File: config.mk
export PLATFORM = ihp-sg13g2
export DESIGN_NAME = mem_arbiter_flat
export DESIGN_NICKNAME = d
export VERILOG_FILES = /design/src/rtl/mem_arbiter_if.sv /design/src/rtl/mem_arbiter.sv /design/src/flat_wrapper.sv
export SDC_FILE = /design/constraint.sdc
export NUM_CORES = 1
export LEC_CHECK = 0
export BUFFER_PORTS_ARGS = -buffer_cell sg13g2_buf_2
export CORE_ASPECT_RATIO = 2
export CORE_UTILIZATION = 45
export CTS_CLUSTER_DIAMETER = 40
export DETAILED_ROUTE_END_ITERATION = 10
export GPL_TIMING_DRIVEN = 0
export PLACE_DENSITY_LB_ADDON = 0.08
export SYNTH_ARGS = -nofsm -noshare
export SYNTH_HDL_FRONTEND = slang
export SYNTH_SLANG_ARGS = --single-unit
File: constraint.sdc
create_clock -name clk_i -period 0.9 [get_ports clk_i]
set_input_delay 0.09 -clock clk_i [delete_from_list [all_inputs] [get_ports clk_i]]
set_output_delay 0.09 -clock clk_i [all_outputs]
set_load 0.005 [all_outputs]
File: src/rtl/mem_arbiter_if.sv
// Bundle of requester, memory and arbiter signals between the I/D requesters, the arbiter and main memory.
`timescale 1ns/1ps
interface mem_arbiter_if #(parameter int ADDR_W = 32);
  logic              ic_req_i;
  logic [ADDR_W-1:0] ic_addr_i;
  logic              ic_gnt_o;
  logic              ic_beat_valid_o;
  logic [63:0]       ic_beat_o;
  logic              ic_done_o;
  logic              dc_req_i;
  logic              dc_we_i;
  logic [ADDR_W-1:0] dc_addr_i;
  logic [31:0]       dc_wdata_i;
  logic              dc_gnt_o;
  logic              dc_rvalid_o;
  logic [31:0]       dc_rdata_o;
  logic              mem_req_o;
  logic              mem_we_o;
  logic              mem_burst_o;
  logic [ADDR_W-1:0] mem_addr_o;
  logic [31:0]       mem_wdata_o;
  logic              mem_ready_i;
  logic              mem_rvalid_i;
  logic [63:0]       mem_rdata_i;

  // Arbiter side.
  modport slave (
    input  ic_req_i, ic_addr_i, dc_req_i, dc_we_i, dc_addr_i, dc_wdata_i,
           mem_ready_i, mem_rvalid_i, mem_rdata_i,
    output ic_gnt_o, ic_beat_valid_o, ic_beat_o, ic_done_o,
           dc_gnt_o, dc_rvalid_o, dc_rdata_o,
           mem_req_o, mem_we_o, mem_burst_o, mem_addr_o, mem_wdata_o
  );

  // Requester / memory side.
  modport master (
    output ic_req_i, ic_addr_i, dc_req_i, dc_we_i, dc_addr_i, dc_wdata_i,
           mem_ready_i, mem_rvalid_i, mem_rdata_i,
    input  ic_gnt_o, ic_beat_valid_o, ic_beat_o, ic_done_o,
           dc_gnt_o, dc_rvalid_o, dc_rdata_o,
           mem_req_o, mem_we_o, mem_burst_o, mem_addr_o, mem_wdata_o
  );
endinterface

File: src/rtl/mem_arbiter.sv
// Round-robin arbiter sharing one memory port between I-cache refill bursts and single data accesses.
// Grants one cycle after an idle-state request; responses one cycle after each memory beat.
`timescale 1ns/1ps
module mem_arbiter #(
  parameter int BURST_BEATS = 8,
  parameter int ADDR_W      = 32
) (
  input  logic          clk_i,
  input  logic          reset_ni,
  mem_arbiter_if.slave  bus
);
  localparam int CNT_W = $clog2(BURST_BEATS);
  localparam logic [ADDR_W-1:0] BLK_MASK = ~ADDR_W'(BURST_BEATS * 8 - 1);

  typedef enum logic [1:0] {IDLE, IC_BURST, DC_ACCESS} state_t;

  state_t           state;
  logic             last_ic;
  logic [CNT_W-1:0] beat_cnt;
  logic             hi_half;
  logic             beat_in;

  // Beats that arrive while the request is still outstanding are not ours to take.
  assign beat_in = bus.mem_rvalid_i && !bus.mem_req_o;

  always_ff @(posedge clk_i or negedge reset_ni) begin
    if (!reset_ni) begin
      state               <= IDLE;
      last_ic             <= 1'b1;
      beat_cnt            <= '0;
      hi_half             <= 1'b0;
      bus.ic_gnt_o        <= 1'b0;
      bus.ic_beat_valid_o <= 1'b0;
      bus.ic_beat_o       <= '0;
      bus.ic_done_o       <= 1'b0;
      bus.dc_gnt_o        <= 1'b0;
      bus.dc_rvalid_o     <= 1'b0;
      bus.dc_rdata_o      <= '0;
      bus.mem_req_o       <= 1'b0;
      bus.mem_we_o        <= 1'b0;
      bus.mem_burst_o     <= 1'b0;
      bus.mem_addr_o      <= '0;
      bus.mem_wdata_o     <= '0;
    end else begin
      bus.ic_gnt_o        <= 1'b0;
      bus.ic_beat_valid_o <= 1'b0;
      bus.ic_done_o       <= 1'b0;
      bus.dc_gnt_o        <= 1'b0;
      bus.dc_rvalid_o     <= 1'b0;
      if (bus.mem_req_o && bus.mem_ready_i) begin
        bus.mem_req_o <= 1'b0;
      end
      case (state)
        IDLE: begin
          // On a tie the side that did not win last time goes first.
          if (bus.ic_req_i && (!bus.dc_req_i || !last_ic)) begin
            state           <= IC_BURST;
            last_ic         <= 1'b1;
            bus.ic_gnt_o    <= 1'b1;
            bus.mem_req_o   <= 1'b1;
            bus.mem_burst_o <= 1'b1;
            bus.mem_we_o    <= 1'b0;
            bus.mem_addr_o  <= bus.ic_addr_i & BLK_MASK;
          end else if (bus.dc_req_i) begin
            state           <= DC_ACCESS;
            last_ic         <= 1'b0;
            bus.dc_gnt_o    <= 1'b1;
            bus.mem_req_o   <= 1'b1;
            bus.mem_burst_o <= 1'b0;
            bus.mem_we_o    <= bus.dc_we_i;
            bus.mem_addr_o  <= bus.dc_addr_i;
            bus.mem_wdata_o <= bus.dc_wdata_i;
            hi_half         <= bus.dc_addr_i[2];
          end
        end
        IC_BURST: begin
          if (beat_in) begin
            bus.ic_beat_valid_o <= 1'b1;
            bus.ic_beat_o       <= bus.mem_rdata_i;
            beat_cnt            <= beat_cnt + CNT_W'(1);
            if (beat_cnt == CNT_W'(BURST_BEATS - 1)) begin
              bus.ic_done_o <= 1'b1;
              state         <= IDLE;
            end
          end
        end
        DC_ACCESS: begin
          if (beat_in) begin
            bus.dc_rvalid_o <= 1'b1;
            bus.dc_rdata_o  <= hi_half ? bus.mem_rdata_i[63:32] : bus.mem_rdata_i[31:0];
            state           <= IDLE;
          end
        end
        default: state <= IDLE;
      endcase
    end
  end
endmodule

File: src/flat_wrapper.sv
// flat-port wrapper written by rule: the top's interface ports become plain ports
module mem_arbiter_flat 
#(
  parameter int BURST_BEATS = 8,
  parameter int ADDR_W      = 32
)
  (clk_i, reset_ni, bus_ic_req_i, bus_ic_addr_i, bus_dc_req_i, bus_dc_we_i, bus_dc_addr_i, bus_dc_wdata_i, bus_mem_ready_i, bus_mem_rvalid_i, bus_mem_rdata_i, bus_ic_gnt_o, bus_ic_beat_valid_o, bus_ic_beat_o, bus_ic_done_o, bus_dc_gnt_o, bus_dc_rvalid_o, bus_dc_rdata_o, bus_mem_req_o, bus_mem_we_o, bus_mem_burst_o, bus_mem_addr_o, bus_mem_wdata_o);
  mem_arbiter_if #(.ADDR_W(ADDR_W)) bus_i ();
  input  logic clk_i;
  input  logic reset_ni;
  input wire logic [$bits(bus_i.ic_req_i)-1:0] bus_ic_req_i;
  input wire logic [$bits(bus_i.ic_addr_i)-1:0] bus_ic_addr_i;
  input wire logic [$bits(bus_i.dc_req_i)-1:0] bus_dc_req_i;
  input wire logic [$bits(bus_i.dc_we_i)-1:0] bus_dc_we_i;
  input wire logic [$bits(bus_i.dc_addr_i)-1:0] bus_dc_addr_i;
  input wire logic [$bits(bus_i.dc_wdata_i)-1:0] bus_dc_wdata_i;
  input wire logic [$bits(bus_i.mem_ready_i)-1:0] bus_mem_ready_i;
  input wire logic [$bits(bus_i.mem_rvalid_i)-1:0] bus_mem_rvalid_i;
  input wire logic [$bits(bus_i.mem_rdata_i)-1:0] bus_mem_rdata_i;
  output wire logic [$bits(bus_i.ic_gnt_o)-1:0] bus_ic_gnt_o;
  output wire logic [$bits(bus_i.ic_beat_valid_o)-1:0] bus_ic_beat_valid_o;
  output wire logic [$bits(bus_i.ic_beat_o)-1:0] bus_ic_beat_o;
  output wire logic [$bits(bus_i.ic_done_o)-1:0] bus_ic_done_o;
  output wire logic [$bits(bus_i.dc_gnt_o)-1:0] bus_dc_gnt_o;
  output wire logic [$bits(bus_i.dc_rvalid_o)-1:0] bus_dc_rvalid_o;
  output wire logic [$bits(bus_i.dc_rdata_o)-1:0] bus_dc_rdata_o;
  output wire logic [$bits(bus_i.mem_req_o)-1:0] bus_mem_req_o;
  output wire logic [$bits(bus_i.mem_we_o)-1:0] bus_mem_we_o;
  output wire logic [$bits(bus_i.mem_burst_o)-1:0] bus_mem_burst_o;
  output wire logic [$bits(bus_i.mem_addr_o)-1:0] bus_mem_addr_o;
  output wire logic [$bits(bus_i.mem_wdata_o)-1:0] bus_mem_wdata_o;
  assign bus_i.ic_req_i = bus_ic_req_i;
  assign bus_i.ic_addr_i = bus_ic_addr_i;
  assign bus_i.dc_req_i = bus_dc_req_i;
  assign bus_i.dc_we_i = bus_dc_we_i;
  assign bus_i.dc_addr_i = bus_dc_addr_i;
  assign bus_i.dc_wdata_i = bus_dc_wdata_i;
  assign bus_i.mem_ready_i = bus_mem_ready_i;
  assign bus_i.mem_rvalid_i = bus_mem_rvalid_i;
  assign bus_i.mem_rdata_i = bus_mem_rdata_i;
  assign bus_ic_gnt_o = bus_i.ic_gnt_o;
  assign bus_ic_beat_valid_o = bus_i.ic_beat_valid_o;
  assign bus_ic_beat_o = bus_i.ic_beat_o;
  assign bus_ic_done_o = bus_i.ic_done_o;
  assign bus_dc_gnt_o = bus_i.dc_gnt_o;
  assign bus_dc_rvalid_o = bus_i.dc_rvalid_o;
  assign bus_dc_rdata_o = bus_i.dc_rdata_o;
  assign bus_mem_req_o = bus_i.mem_req_o;
  assign bus_mem_we_o = bus_i.mem_we_o;
  assign bus_mem_burst_o = bus_i.mem_burst_o;
  assign bus_mem_addr_o = bus_i.mem_addr_o;
  assign bus_mem_wdata_o = bus_i.mem_wdata_o;
  mem_arbiter #(.BURST_BEATS(BURST_BEATS), .ADDR_W(ADDR_W)) u_core (.clk_i(clk_i), .reset_ni(reset_ni), .bus(bus_i));
endmodule
# After elaboration in Yosys (flattened, before gate mapping)
# Cells that the tools add are included.
# W data, S select, Z words.
# op_classes
addsub	1
n_eq_ne	7
muxes	28
bitwise_logic	1
n_reduce_logical	14
# ops
op	n
$mux W32	3
$mux W1	19
$mux W2	5
$ne A2 B1 Y1 const B	3
$pmux W2 S3	1
$reduce_and A2 Y1	3
$reduce_and A4 Y1	1
$add A3 B1 Y3 const B	1
$eq A3 B3 Y1 const B	1
$logic_and A1 B1 Y1	3
$logic_not A1 Y1	3
$ne A3 B2 Y1 const B	1
$reduce_and A3 Y1	1
$eq A2 B1 Y1 const B	1
$eq A2 B2 Y1 const B	1
$logic_not A2 Y1	1
$reduce_bool A2 Y1	1
$logic_or A1 B1 Y1	1
$not A1 Y1	1
# word_totals
ff_bits	175
in_bits	167
output_inout_bits	168
word_cells	67

# Logic depth before layout (Yosys ltp)
# logic_depth
word_depth	5
mapped_depth	7
ltp_nobuf	4

# Least setup slack after synthesis
# Ideal clock, no wire load.
# synth_timing
path_type	reg2reg
startpoint	register u_core.state[1]
endpoint	register, netlist name u_core.bus.mem_wdata_o[10]
setup_time_ns	0.122
t_arrival_ns	0.816
t_required_ns	0.778
slack_ns	-0.038
stages_incl_launch_ff	8
n_path_buf	3
period_less_slack_ns	0.938
path_cell_list	dfrbpq_1 -> nor2_2 -> buf_8 -> nand3_1 -> buf_8 -> inv_16 -> buf_16 -> mux2_1
# synth_via
elab_chain_len	2
# synth_lines
element	line	source
start: declaration	mem_arbiter.sv:17	state_t state;
start signal: assignment	mem_arbiter.sv:28	state <= IDLE;
start signal: assignment	mem_arbiter.sv:57	state <= IC_BURST;
start signal: assignment	mem_arbiter.sv:65	state <= DC_ACCESS;
$logic_not A2 Y1	mem_arbiter.sv:53	case (state)
$reduce_and A3 Y1 (no source line)	--	
# Every way passes these cells.
# A chain may end at the register's enable or synchronous reset.

# Worst setup path after layout
# layout_timing
startpoint	input port bus_ic_req_i
endpoint	register, netlist name u_core.bus.mem_addr_o[31]
# layout_via
elab_chain_len	3
elab_cells_between_ends	4
cone_classes	1 x mux; 3 x reduce/logical
# layout_lines
element	line	source
start: declaration	flat_wrapper.sv:11	input wire logic [$bits(bus_i.ic_req_i)-1:0] bus_ic_req_i;
$logic_and A1 B1 Y1 (*)	mem_arbiter.sv:56	if (bus.ic_req_i && (!bus.dc_req_i || !last_ic)) begin
$reduce_bool A2 Y1 (no source line)	--	
$reduce_and A2 Y1 (no source line)	--	
# Every way passes the cells marked *; elsewhere a longest branch is shown, timed or not.

==> impl_metrics.py <==
metrics = {
    "timing": {
        "finalMaxSlewViolations": 0,
        "skew_ns": 0.00747,
        "hold_viol_final": 0,
        "maxSlewHeadroom": 0.890,
        "fin_crit_sh": 1.24,
        "rsz0062_at_grt": "true",
        "finalSetupTns_ns": -14.43,
        "worst_pin_slew_ns": 0.277,
        "drv_fanout": 1,
        "period_needed_ns": 1.12,
        "setup_ws_ns": -0.220,
        "max_freq_ghz": 0.893,
        "setup-violations-final": 162,
        "hold_slack_ns": 0.0462,
    },
    "power": {
        "total_power_mw": 38.6,
        "ir_drop_mv": 82.6,
        "pwr_density_cell_mw_per_mm2": 1630,
        "p_leak_nw": 705,
    },
    "job": {
        "drv_cap": 0,
    },
    "final_layout": {
        "drive_gt1_frac": 0.410,
        "layout_commonest_cell": "buf_2",
        "antennaDiodeCount": 0,
        "nFillCells": 916,
        "mostFrequentLayoutCells": "339 x buf_2, 171 x dfrbpq_1, 161 x mux2_1",
        "nNetsFinal": 1350,
        "syn_to_final_growth_pct": 72.5,
        "fin_cells": 1196,
        "utilization": 0.796,
        "stdcell_area_mm2": 0.0237,
    },
    "setup_path": {
        "crit_type": "primary input to flip-flop",
        "cpPeakStageDelay_ns": 0.22,
        "cp_cell_sequence": "buf_2, buf_2, buf_1, nor2_1, buf_2, buf_4, buf_1, o21ai_1, nand3_1",
        "critPathMaxFanout": 8,
        "cp-end-kind": "flip-flop",
        "r2r_start": "u_core.state[1]",
        "rr_worst_depth": 7,
        "cp-start-kind": "primary input",
        "reg2reg_slack_ns": -0.17,
        "critPathLaunch": "bus_ic_req_i",
        "crit_required_ns": 1.12,
        "slowest_stage": "o21ai_1",
        "crit_arrival_ns": 1.34,
        "cp_common_cell": "buf_2",
    },
    "placed_design": {
        "dp_slack_ns": -0.854,
        "port_buffers": 328,
        "dp_hpwl_mm": 28.4,
        "place_inst": 934,
        "gp_congestion": 0.621,
        "dpl-instance-area_mm2": 0.0172,
    },
    "detailed_routing": {
        "wire_per_inst_um": 37.3,
        "remaining_drc_errors": 0,
        "ant_nets": 0,
        "drt_first_pass_iters": 5,
        "vias": 7243,
        "drt_iter0_drc": 492,
        "viasPerCell": 6.06,
        "routed_wl_mm": 44.6,
    },
    "logic_synthesis": {
        "synth_cell_types": 23,
        "netlist_instances": 536,
        "synth_seq_area_share": 0.625,
        "syn-mean-instance-area_um2": 25.6,
        "syn_area_mm2": 0.0137,
        "yosysWarnings": 1,
        "synth-simple-area-share": 0.0704,
        "synth_comb_area_leader": "multiplexers",
        "synth_xor_area_frac": 0.00317,
        "ys.flop_type": "dfrbpq_1",
        "ys_ff_latch": 175,
        "syn_nets": 703,
        "synth-compound-area-share": 0.0305,
        "synth_mux_area_frac": 0.213,
    },
    "global_routing": {
        "grt_pass1_vias": 7707,
        "overflow": 0,
        "grt_use_total": 0.124,
        "antenna_found_initial": 0,
        "grt_max_degree": 17,
        "grt_pass1_wl_mm": 62.2,
    },
    "hold_path": {
        "hold_start": "bus_ic_req_i",
        "min_path_type": "primary input to flip-flop",
        "min_path_cells": 4,
    },
    "floorplanning": {
        "num_rows": 64,
        "die-area_mm2": 0.0447,
        "nWellTaps": 0,
        "start_util": 0.462,
        "die_w_um": 158,
        "die_h_um": 282,
        "coreArea_mm2": 0.0297,
        "pin_count": 335,
    },
    "cts": {
        "cts_max_level": 5,
        "clk_pin_slew_ns": 0.03,
        "cts_sinks": 175,
        "tritoncts": "built",
        "root_buffer": "buf_8",
        "insertion_delay_ns": 0.37,
        "clock_path_buffers": 3,
        "numCtsBuffers": 49,
    },
    "outcome": {
        "violations": "max-fanout violations, negative setup slack",
        "status": "finished with violations",
    },
}
## worst max-delay path: cells and delay by family
family                 cells  cell delay [ns]
buffers and inverters      6             0.79
and+or+nand+nor            2             0.24
AOI/OAI and AO/OA          1             0.22
## per-layer routing
metal,global-route usage,routed length [µm],vias to the layer above
Metal1,-,-,3416
Metal2,0.317,23000,3503
Metal3,0.191,19200,306
Metal4,0.00361,2330,18
Metal5,0,110,-
## synth_stat cells, drive strengths merged, types with 3 or more instances
master  instances  area, µm²
dfrbpq        175       8570
mux2          161       2920
nand4          54        588
buf            45        702
o21ai          42        381
nand3          28        254
inv            12       96.2
a21o            3       38.1
nand2b          3       27.2
nor2            3       25.4
xnor2           3       43.5
## registers in the layout, summed over array words and instances, names as in the netlist
signal                      cells
u_core.bus.mem_wdata_o         32
u_core.bus.dc_gnt_o             1
u_core.bus.dc_rvalid_o          1
u_core.hi_half                  1
u_core.bus.mem_req_o            1
u_core.bus.dc_rdata_o          32
u_core.bus.mem_addr_o          32
u_core.bus.ic_done_o            1
u_core.bus.ic_beat_valid_o      1
u_core.state                    2
u_core.bus.mem_we_o             1
u_core.beat_cnt                 3
u_core.last_ic                  1
u_core.bus.ic_gnt_o             1
u_core.bus.ic_beat_o           64
u_core.bus.mem_burst_o          1
## where the power goes
group          total (mW)  internal [mW]  switching, mW
clock network        7.96           5.32           2.63
logic                13.4           8.56           4.89
registers            17.2           15.7           1.49
total                38.6           29.6           9.01
## area by class of cell
type / count / area [µm²] / share of cell area
Sequential cell: 175 / 8580 / 0.362
Clock buffer: 49 / 1500 / 0.0635
Timing Repair Buffer: 600 / 7890 / 0.333
Clock inverter: 15 / 81.6 / 0.00345
Inverter: 12 / 107 / 0.00452
Multi-Input combinational cell: 304 / 4370 / 0.185
Buffer: 41 / 1140 / 0.0482
## worst paths after layout
path / endpoint
worst max-delay path: u_core.bus.mem_addr_o[31]
worst max register to register: u_core.bus.mem_addr_o[11]
max in group asynchronous: u_core.bus.ic_beat_o[30]
worst min register to register: u_core.bus.mem_addr_o[1]
worst min-delay path: u_core.bus.mem_addr_o[22]
min in group asynchronous: u_core.bus.mem_wdata_o[29]
## cell families (layout without fill, tap and decap cells)
kind of cell | after synthesis | count (layout)
and+or+nand+nor | 95 | 95
buffers and inverters | 57 | 717
AOI/OAI and AO/OA | 45 | 45
muxes | 161 | 161
DFF | 175 | 175
xor gates and xnor gates | 3 | 3
## timing repair
action                                  CTS  global route
endpoints found under the hold margin   152             0
hold buffers                            157             0
endpoints found under the setup margin  190           158
setup buffers                            21            27
gates resized for setup                 122            77
pin swaps                                 4            62
No activity file was read; power rests on OpenSTA's default activity.
